$ cat src/rtl/spi_frame_ctrl_if.sv
// spi_frame_ctrl_if: byte-level handshake between the SPI byte shifter,
// the frame controller and the register / sample-buffer read ports.
// The slave modport is the controller's view. The master modport is the
// view of the surrounding shifter, register file and buffer.
interface spi_frame_ctrl_if #(
    parameter int ADDR_W = 8,
    parameter int BUF_AW = 12
);
    logic              cs_n;
    logic              rx_valid;
    logic [7:0]        rx_byte;
    logic              tx_load;
    logic [7:0]        tx_byte;
    logic              reg_we;
    logic              reg_re;
    logic [ADDR_W-1:0] reg_addr;
    logic [7:0]        reg_wdata;
    logic [7:0]        reg_rdata;
    logic              buf_re;
    logic [BUF_AW-1:0] buf_addr;
    logic [7:0]        buf_rdata;
    logic              clr_err;
    logic              busy;
    logic              err;

    modport slave (
        input  cs_n, rx_valid, rx_byte, tx_load, reg_rdata, buf_rdata, clr_err,
        output tx_byte, reg_we, reg_re, reg_addr, reg_wdata, buf_re, buf_addr,
               busy, err
    );

    modport master (
        output cs_n, rx_valid, rx_byte, tx_load, reg_rdata, buf_rdata, clr_err,
        input  tx_byte, reg_we, reg_re, reg_addr, reg_wdata, buf_re, buf_addr,
               busy, err
    );
endinterface

$ cat src/rtl/spi_frame_ctrl.sv
// spi_frame_ctrl: parses each chip-select frame from the SPI byte shifter
// as command / address / data. It drives register writes and reads or
// sample-buffer reads, and prefetches read data into the transmit slot.
// Optional feature macro: SPI_FRAME_AUTOINC_EN. When it is defined, the
// address advances after every data byte or tx load (burst access). When it
// is undefined, the address stays fixed for the frame (FIFO-port access).
module spi_frame_ctrl #(
    parameter int ADDR_W = 8,
    parameter int BUF_AW = 12
) (
    input  logic            clk_i,
    input  logic            rst_i,
    spi_frame_ctrl_if.slave bus
);

`ifdef SPI_FRAME_AUTOINC_EN
    localparam bit AUTOINC = 1'b1;
`else
    localparam bit AUTOINC = 1'b0;
`endif

    typedef enum logic [3:0] {
        IDLE,
        CMD,
        ADDR_H,
        ADDR_L,
        WR_DATA,
        RD_FETCH,
        RD_WAIT,
        RD_DATA,
        DROP
    } state_t;

    state_t            state_q;
    state_t            state_d;

    logic              cs_prev_q;
    logic              cs_fall;
    logic              cmd_bad;

    logic              latch_cmd;
    logic              latch_hi;
    logic              latch_lo;
    logic              do_write;
    logic              do_capture;
    logic              rd_advance;
    logic              set_err;

    logic              is_read_q;
    logic              is_buf_q;
    logic [7:0]        addr_hi_q;
    logic [ADDR_W-1:0] reg_addr_q;
    logic [BUF_AW-1:0] buf_addr_q;
    logic [7:0]        wdata_q;
    logic [7:0]        tx_q;
    logic              we_q;
    logic              err_q;

    logic              reg_we;
    logic              reg_re;
    logic              buf_re;

    // cs_prev_q resets low, so a chip select that is already low when reset
    // is released never looks like a falling edge. The frame restarts only
    // after cs_n has been seen high.
    assign cs_fall = cs_prev_q & ~bus.cs_n;

    // Reserved bits must be zero. The buffer space is read-only.
    assign cmd_bad = (bus.rx_byte[5:0] != 6'd0) || (bus.rx_byte[6] && !bus.rx_byte[7]);

    // Strobes are suppressed in any cycle where cs_n is high.
    assign reg_we = we_q & ~bus.cs_n;
    assign reg_re = (state_q == RD_FETCH) & ~is_buf_q & ~bus.cs_n;
    assign buf_re = (state_q == RD_FETCH) &  is_buf_q & ~bus.cs_n;

    assign bus.reg_we    = reg_we;
    assign bus.reg_re    = reg_re;
    assign bus.buf_re    = buf_re;
    assign bus.reg_addr  = reg_addr_q;
    assign bus.buf_addr  = buf_addr_q;
    assign bus.reg_wdata = wdata_q;
    assign bus.tx_byte   = tx_q;
    assign bus.busy      = (state_q != IDLE);
    assign bus.err       = err_q;

    // Frame state register
    always_ff @(posedge clk_i) begin
        if (rst_i) begin
            state_q <= IDLE;
        end else begin
            state_q <= state_d;
        end
    end

    // Chip-select history, used to detect the start of a frame
    always_ff @(posedge clk_i) begin
        if (rst_i) begin
            cs_prev_q <= 1'b0;
        end else begin
            cs_prev_q <= bus.cs_n;
        end
    end

    // Next-state decode and per-cycle datapath controls; cs_n high overrides everything
    always_comb begin
        state_d    = state_q;
        latch_cmd  = 1'b0;
        latch_hi   = 1'b0;
        latch_lo   = 1'b0;
        do_write   = 1'b0;
        do_capture = 1'b0;
        rd_advance = 1'b0;
        set_err    = 1'b0;
        if (bus.cs_n) begin
            state_d = IDLE;
        end else begin
            case (state_q)
                IDLE: begin
                    if (cs_fall) begin
                        state_d = CMD;
                    end
                end
                CMD: begin
                    if (bus.rx_valid) begin
                        if (cmd_bad) begin
                            set_err = 1'b1;
                            state_d = DROP;
                        end else begin
                            latch_cmd = 1'b1;
                            state_d   = bus.rx_byte[6] ? ADDR_H : ADDR_L;
                        end
                    end
                end
                ADDR_H: begin
                    if (bus.rx_valid) begin
                        latch_hi = 1'b1;
                        state_d  = ADDR_L;
                    end
                end
                ADDR_L: begin
                    if (bus.rx_valid) begin
                        latch_lo = 1'b1;
                        state_d  = is_read_q ? RD_FETCH : WR_DATA;
                    end
                end
                WR_DATA: begin
                    if (bus.rx_valid) begin
                        do_write = 1'b1;
                    end
                end
                RD_FETCH: begin
                    state_d = RD_WAIT;
                end
                RD_WAIT: begin
                    do_capture = 1'b1;
                    state_d    = RD_DATA;
                end
                RD_DATA: begin
                    if (bus.tx_load) begin
                        rd_advance = 1'b1;
                        state_d    = RD_FETCH;
                    end
                end
                DROP: begin
                    state_d = DROP;
                end
                default: begin
                    state_d = IDLE;
                end
            endcase
        end
    end

    // Command/address latches, write data, address advance, tx slot and sticky error
    always_ff @(posedge clk_i) begin
        if (rst_i) begin
            is_read_q  <= 1'b0;
            is_buf_q   <= 1'b0;
            addr_hi_q  <= 8'd0;
            reg_addr_q <= '0;
            buf_addr_q <= '0;
            wdata_q    <= 8'd0;
            tx_q       <= 8'd0;
            we_q       <= 1'b0;
            err_q      <= 1'b0;
        end else begin
            we_q <= do_write;
            if (do_write) begin
                wdata_q <= bus.rx_byte;
            end
            if (latch_cmd) begin
                is_read_q <= bus.rx_byte[7];
                is_buf_q  <= bus.rx_byte[6];
            end
            if (latch_hi) begin
                addr_hi_q <= bus.rx_byte;
            end
            if (latch_lo) begin
                if (is_buf_q) begin
                    buf_addr_q <= BUF_AW'({addr_hi_q, bus.rx_byte});
                end else begin
                    reg_addr_q <= ADDR_W'(bus.rx_byte);
                end
            end
            if (AUTOINC && reg_we) begin
                reg_addr_q <= reg_addr_q + ADDR_W'(1);
            end
            if (AUTOINC && rd_advance) begin
                if (is_buf_q) begin
                    buf_addr_q <= buf_addr_q + BUF_AW'(1);
                end else begin
                    reg_addr_q <= reg_addr_q + ADDR_W'(1);
                end
            end
            if (bus.cs_n) begin
                tx_q <= 8'd0;
            end else if (do_capture) begin
                tx_q <= is_buf_q ? bus.buf_rdata : bus.reg_rdata;
            end
            if (set_err) begin
                err_q <= 1'b1;
            end else if (bus.clr_err) begin
                err_q <= 1'b0;
            end
        end
    end

endmodule

$ cat src/flat_wrapper.sv
// flat-port wrapper written by rule: the top's interface ports become plain ports
module spi_frame_ctrl_flat 
#(
    parameter int ADDR_W = 8,
    parameter int BUF_AW = 12
)
  (clk_i, rst_i, bus_cs_n, bus_rx_valid, bus_rx_byte, bus_tx_load, bus_reg_rdata, bus_buf_rdata, bus_clr_err, bus_tx_byte, bus_reg_we, bus_reg_re, bus_reg_addr, bus_reg_wdata, bus_buf_re, bus_buf_addr, bus_busy, bus_err);
  spi_frame_ctrl_if #(.ADDR_W(ADDR_W), .BUF_AW(BUF_AW)) bus_i ();
  input  logic clk_i;
  input  logic rst_i;
  input wire logic [$bits(bus_i.cs_n)-1:0] bus_cs_n;
  input wire logic [$bits(bus_i.rx_valid)-1:0] bus_rx_valid;
  input wire logic [$bits(bus_i.rx_byte)-1:0] bus_rx_byte;
  input wire logic [$bits(bus_i.tx_load)-1:0] bus_tx_load;
  input wire logic [$bits(bus_i.reg_rdata)-1:0] bus_reg_rdata;
  input wire logic [$bits(bus_i.buf_rdata)-1:0] bus_buf_rdata;
  input wire logic [$bits(bus_i.clr_err)-1:0] bus_clr_err;
  output wire logic [$bits(bus_i.tx_byte)-1:0] bus_tx_byte;
  output wire logic [$bits(bus_i.reg_we)-1:0] bus_reg_we;
  output wire logic [$bits(bus_i.reg_re)-1:0] bus_reg_re;
  output wire logic [$bits(bus_i.reg_addr)-1:0] bus_reg_addr;
  output wire logic [$bits(bus_i.reg_wdata)-1:0] bus_reg_wdata;
  output wire logic [$bits(bus_i.buf_re)-1:0] bus_buf_re;
  output wire logic [$bits(bus_i.buf_addr)-1:0] bus_buf_addr;
  output wire logic [$bits(bus_i.busy)-1:0] bus_busy;
  output wire logic [$bits(bus_i.err)-1:0] bus_err;
  assign bus_i.cs_n = bus_cs_n;
  assign bus_i.rx_valid = bus_rx_valid;
  assign bus_i.rx_byte = bus_rx_byte;
  assign bus_i.tx_load = bus_tx_load;
  assign bus_i.reg_rdata = bus_reg_rdata;
  assign bus_i.buf_rdata = bus_buf_rdata;
  assign bus_i.clr_err = bus_clr_err;
  assign bus_tx_byte = bus_i.tx_byte;
  assign bus_reg_we = bus_i.reg_we;
  assign bus_reg_re = bus_i.reg_re;
  assign bus_reg_addr = bus_i.reg_addr;
  assign bus_reg_wdata = bus_i.reg_wdata;
  assign bus_buf_re = bus_i.buf_re;
  assign bus_buf_addr = bus_i.buf_addr;
  assign bus_busy = bus_i.busy;
  assign bus_err = bus_i.err;
  spi_frame_ctrl #(.ADDR_W(ADDR_W), .BUF_AW(BUF_AW)) u_core (.clk_i(clk_i), .rst_i(rst_i), .bus(bus_i));
endmodule
$ cat config.mk
export PLATFORM = asap7
export DESIGN_NAME = spi_frame_ctrl_flat
export DESIGN_NICKNAME = d
export VERILOG_FILES = /design/src/rtl/spi_frame_ctrl_if.sv /design/src/rtl/spi_frame_ctrl.sv /design/src/flat_wrapper.sv
export SDC_FILE = /design/constraint.sdc
export NUM_CORES = 1
export LEC_CHECK = 0
export BUFFER_PORTS_ARGS = -buffer_cell BUFx2_ASAP7_75t_R
export CAP_MARGIN = 10
export CORE_UTILIZATION = 48
export CORNER = TC
export DETAILED_ROUTE_END_ITERATION = 8
export PLACE_DENSITY_LB_ADDON = 0.05
export SYNTH_ARGS = -nofsm -noshare
export SYNTH_HDL_FRONTEND = slang
export SYNTH_SLANG_ARGS = --single-unit
$ cat constraint.sdc
# times in ps, capacitances in fF
create_clock -name clk_i -period 225 [get_ports clk_i]
set_input_delay 11.25 -clock clk_i [delete_from_list [all_inputs] [get_ports clk_i]]
set_output_delay 11.25 -clock clk_i [all_outputs]
set_load 5 [all_outputs]
==> results of run 1 <==
metal layers:
metal / global-route usage [%] / up-vias / wire length [um]
M1: - / 1133 / -
M2: 19.9 / 1397 / 284
M3: 14.9 / 163 / 325
M4: 2.77 / 41 / 76
M5: 3.84 / 0 / 41
M6: 0 / 0 / 0
M7: 0 / - / 0
cell type report:
cell class / count / area [sq um]
clock buffers: 6 / 0.802
well taps: 60 / 1.75
multi-input cells: 150 / 15.5
repair buffers: 139 / 11.5
inverters: 51 / 2.33
flip-flops and latches: 49 / 14.3
clock inverters: 1 / 0.102
fillers: 390 / 21.5
registers in the layout, indices dropped and copies added (netlist names):
register,flops
u_core.is_buf_q,1
u_core.bus.reg_wdata,8
u_core.we_q,1
u_core.bus.err,1
u_core.bus.tx_byte,8
u_core.addr_hi_q,4
u_core.bus.buf_addr,12
u_core.cs_prev_q,1
u_core.state_q,4
u_core.is_read_q,1
u_core.bus.reg_addr,8
tightest hold or removal path: cells and delay by family:
| family | cells | cell delay [ps] |
|---|---|---|
| AO/OA/AOI/OAI | 1 | 32 |
| buffers and inverters | 2 | 38 |
cells in the mapped netlist:
cell type / instances / area, sq um
AOI21x1: 1 / 0.117
OR2x2: 2 / 0.175
OR4x1: 5 / 0.510
OAI21x1: 1 / 0.117
BUFx6f: 6 / 0.875
BUFx4f: 3 / 0.350
INVx2: 1 / 0.0583
OR3x1: 4 / 0.350
OA211x2: 44 / 5.13
OR2x6: 1 / 0.175
NAND2x2: 1 / 0.146
AND4x1: 5 / 0.510
BUFx3: 2 / 0.175
NAND2x1: 46 / 4.02
AOI211x1: 1 / 0.175
DFFHQNx1: 49 / 14.3
BUFx12f: 2 / 0.525
INVx1: 49 / 2.14
OA21x2: 4 / 0.408
INVx3: 1 / 0.0729
BUFx2: 6 / 0.437
AND2x2: 11 / 0.962
NOR2x1: 7 / 0.612
AO32x1: 3 / 0.350
AND3x1: 1 / 0.0875
AO21x1: 12 / 1.05
AO22x1: 1 / 0.131
power by group through the flow:
stage / Clock, uW / Sequential [uW] / Combinational [uW]
final: 156 / 256 / 38.9
after global routing: 164 / 256 / 41.1
after CTS: 156 / 256 / 37.1
after detailed placement: 0 / 268 / 29.3
after global placement: 0 / 268 / 29.3
after floorplan: 0 / 268 / 14.7
worst paths after layout:
kind	start	to	slack (ps)
min	bus_rx_byte[3]	u_core.bus.reg_wdata[3]	2
max	u_core.state_q[1]	u_core.bus.buf_addr[11]	-20
max reg2reg	u_core.state_q[1]	u_core.bus.buf_addr[11]	-20
min reg2reg	u_core.bus.err	u_core.bus.err	70
stage by stage:
step,hold slack [ps],worst slack [ps],util (%)
after floorplan,8.41,-17.5,-
after CTS,0.261,-18.6,67.3
after global placement,33.3,-11.6,60.2
after global routing,0.274,-29.0,68.3
after detailed placement,32.7,-13.7,60.2
final,1.63,-19.9,68.3
cells by family after synthesis:
kind of cell,count (synthesis)
simple gates,83
buf+inv,70
flops,49
compound gates,67
repair_timing:
item | CTS | global route
resized for setup | 19 | 4
setup buffers | 15 | 0
setup endpoints to repair | 45 | 50
cloned | 4 | 0
hold buffers | 23 | 6
pin swaps | 19 | 8
endpoints found under the hold margin | 37 | 13
==> flow_summary.ini, run 1 <==
[synth]
synth_fa_ha_area_share_pct = 0
avgSynthCellArea_sq_um = 0.126
yosysSeqAreaShare_pct = 42.1
ys_seq_elements = 49
synth_xor_area_share_pct = 0
yosys.cell_types.count = 27
synth_nets = 299
synthesis.area_sq_um = 34.0
synth-simple-area-share_pct = 22.2
synth_compound_area_share_pct = 22.0
synth_comb_area_leader = simple AND/OR/NAND/NOR gates
netlist_instances = 269
ys.warnings.count = 1

[route]
routed_via_density = 6.00
drt_iter0_drc = 88
vias = 2734
drt-total-wl_um = 727
drc = 0
ant_nets = 0
dr.pass1.iters = 4
avgRoutedWirePerCell_um = 1.59

[final_layout]
drive_gt1_share_pct = 55.8
final_cell_area_sq_um = 46.3
antenna_cells = 0
instances_no_fill = 456
final_common_cell = BUFx2
mostFrequentLayoutCells = BUFx2, INVx1, DFFHQNx1
area_delta_synth_final_pct = 36.3
nNetsFinal = 426

[global_route]
grt_max_degree = 36
track_usage_pct = 8.40
grt_pass1_vias = 2627
grt_pass1_wl_um = 1180
grt_overflow_total = 0

[sta]
slew_viol_final = 0
finalClockSkew_ps = 6.46
report.final.setup_viol = 45
min_period_ps = 245
hold_viol = 0
finalCritPeriodShare_pct = 109
fmax_mhz = 4080
worst_slew_pin_slew_ps = 71.0
finalSetupTns_ps = -507
relSlewSlack_pct = 77.8
rsz0062_at_grt = yes
setup_slack_ps = -19.9

[clock_tree]
cts_buffer_depth = 2
clock-sinks = 49
root_buffer = BUFx2
path_clk_slew_ps = 47
cts_inserted_buffers = 5
tritoncts = done
htreeDepth = 2
clk_latency_ps = 58

[critical_path]
path_depth = 7
critPathMaxStageDelay_ps = 65
cp_top_family = simple AND/OR/NAND/NOR gates
cp-end-kind = register
crit_path_max_fanout = 6
crit_chain = BUFx3 > INVx3 > NAND2x2 > OR4x1 > BUFx6f > NAND2x1 > OA211x2
critPathSlowestCell = DFFHQNx1
cp_num_buf_inv = 3
cp.required_ps = 272
arrival_ps = 292
critPathKind = register to register
startpoint_type = register
ff2ff_path_depth = 7

[placed_design]
dp_cells = 401
routabilityCongestion = 0.508
dpl_cell_area_sq_um = 40.8
dpl.hpwl_um = 483
portBuffers = 70

[floorplan]
core_area_sq_um = 67.8
die_w_um = 10.4
ios = 71
dieHeight_um = 10.4
die_area_sq_um = 108
num_rows = 30
initial_core_util_pct = 50.1

[pwr]
seqPwrFrac_pct = 56.7
peakVddDrop_mv = 3.28
p_leak_uw = 0.0522
finalPower_uw = 451
sw_frac_of_total_pct = 22.8
p_int_uw = 348
p_switching_uw = 103
clkPwrFrac_pct = 34.6
p_per_area_nw_per_um2 = 9740
comb_power_share_pct = 8.6

[status]
status = finished, violations left
violations = setup timing

[run]
maxCapViolCount = 0

[worst_hold_path]
holdPathStages = 3
hold_path.class = input pin to register
Power figures use the tool's default switching activity.
==> run 2: changes to the inputs <==
- REMOVE_ABC_BUFFERS: not set -> 1
==> run 2 against run 1 <==
Effect of this change: the flow still finishes with violations (setup timing); critical path type unchanged; clock skew fell by 1.1 ps; critical endpoint is now u_core.bus.reg_addr[0]; non-clock buffer count fell by 4; fmax rose by 1.3%.
==> flow_summary.ini, run 2 (synthesis results as in run 1) <==
[critical_path]
cp_top_family = flip-flops
reg2reg_to = u_core.bus.reg_addr[0]
critPathKind = register to register
cp.required_ps = 271
ff2ff_path_depth = 6
cp-end-kind = register
startpoint_type = register
r2r_setup_slack_ps = -17
crit_chain = INVx3 > NAND2x2 > OR4x1 > BUFx6f > NAND2x1 > OA211x2
arrival_ps = 288
crit_path_max_fanout = 8
critPathSlowestCell = DFFHQNx2
cp_num_buf_inv = 2
rr_startpoint = u_core.state_q[1]
critPathMaxStageDelay_ps = 85

[placed_design]
portBuffers = 70
routabilityCongestion = 0.514
dpl.hpwl_um = 471

[clock_tree]
htreeDepth = 2
clk_latency_ps = 57
cts_inserted_buffers = 5
clock-sinks = 49
path_clk_slew_ps = 45
cts_buffer_depth = 2
tritoncts = done
root_buffer = BUFx2

[global_route]
track_usage_pct = 7.69
grt_overflow_total = 0
grt_pass1_wl_um = 1100
grt_max_degree = 35
grt_pass1_vias = 2490

[floorplan]
num_rows = 30
core_area_sq_um = 67.8
die_w_um = 10.4
ios = 71
initial_core_util_pct = 50.1
die_area_sq_um = 108
dieHeight_um = 10.4

[final_layout]
final_common_cell = BUFx2
largest_register_ffs = 12
drive_gt1_share_pct = 54.8
antenna_cells = 0
mostFrequentLayoutCells = BUFx2, INVx1, DFFHQNx1
nNetsFinal = 422
area_delta_synth_final_pct = 33.4

[sta]
finalCritPeriodShare_pct = 107
worst_slew_pin_slew_ps = 73.3
fmax_mhz = 4140
finalSetupTns_ps = -510
finalClockSkew_ps = 5.36
setup_slack_ps = -16.8
report.final.setup_viol = 48
rsz0062_at_grt = yes
holdWs_ps = 3.11
slew_viol_final = 0
hold_viol = 0
min_period_ps = 242
relSlewSlack_pct = 77.1

[pwr]
p_int_uw = 306
comb_power_share_pct = 9.3
seqPwrFrac_pct = 62.7
clkPwrFrac_pct = 27.9
sw_frac_of_total_pct = 25.0
p_leak_uw = 0.0503
peakVddDrop_mv = 3.70
p_per_area_nw_per_um2 = 8990
p_switching_uw = 102

[worst_hold_path]
whs_endpoint = u_core.bus.err
worstHoldStart = bus_clr_err
holdPathStages = 5
hold_path.class = input pin to register

[route]
routed_via_density = 5.94
dr.pass1.iters = 3
drt_iter0_drc = 25
avgRoutedWirePerCell_um = 1.54
vias = 2683
drt-total-wl_um = 696
drc = 0
ant_nets = 0

[status]
status = finished, violations left
violations = setup timing

[run]
maxCapViolCount = 0
[run 2: cell count changes in the layout (fill, tap and decap cells not counted), moves of 2 or more]
cell and delta:
NAND2x1 +4, NAND2x2 -4, BUFx2 -2, INVx5 -2
[run 2: worst register-to-register path: stages, from the launching register on]
cell      delay [ps]
DFFHQNx2          85
INVx3             19
NAND2x2           12
OR4x1             45
BUFx6f            27
NAND2x1           16
OA211x2           27
[run 2: layer usage]
metal  routed length (um)  vias to the layer above  GRT usage (%)
M4                     60                       39           3.18
M3                    316                      134           14.4
M2                    279                     1385           16.8
M1                      -                     1125              -
M7                      0                        -              0
M5                     39                        0           3.42
M6                      0                        0              0
[run 2: area by class of cell]
| cell class | instances | area, sq um |
|---|---|---|
| multi-input combinational | 150 | 15.3 |
| clock buffer | 5 | 0.365 |
| clock inverter | 2 | 0.190 |
| timing repair buffer | 135 | 11.1 |
| tap | 60 | 1.75 |
| sequential | 49 | 14.3 |
| inverter | 51 | 2.32 |
| fill | 371 | 22.5 |
[run 2: worst max-delay path by stage]
stage	startpoint	end	slack (ps)	cells after the start
floorplan	u_core.state_q[1]	u_core.bus.buf_addr[0]	-73	5
global placement	u_core.state_q[2]	u_core.is_read_q	-13	5
detailed placement	u_core.state_q[2]	u_core.is_read_q	-14	5
CTS	u_core.state_q[2]	bus_buf_re	-16	4
global route	u_core.state_q[1]	u_core.bus.reg_addr[0]	-21	6
finish	u_core.state_q[1]	u_core.bus.reg_addr[0]	-17	6
[run 2: power groups by stage]
stage	combinational, uW	sequential (uW)	clock, uW
global route	40.1	256	123
floorplan	12.2	268	0
finish	38.1	256	114
detailed placement	28.8	268	0
global placement	28.8	268	0
CTS	36.8	256	115
[run 2: metrics by stage]
step,util [%],instance area (sq um),instances,total power [uW],setup WS [ps]
global placement,60.1,40.7,402,296,-12.6
finish,66.8,45.3,452,408,-16.8
floorplan,-,31.6,250,280,-73.3
detailed placement,60.1,40.7,402,297,-13.6
CTS,65.4,44.3,442,408,-16.3
global route,66.8,45.3,452,419,-21.4
[run 2: what timing repair did]
item	in CTS	in global routing
endpoints found under the setup margin	49	49
setup buffers	9	5
pin swaps	11	18
gates resized for setup	16	5
hold buffers	25	4
gates cloned	0	1
hold endpoints to repair	41	14
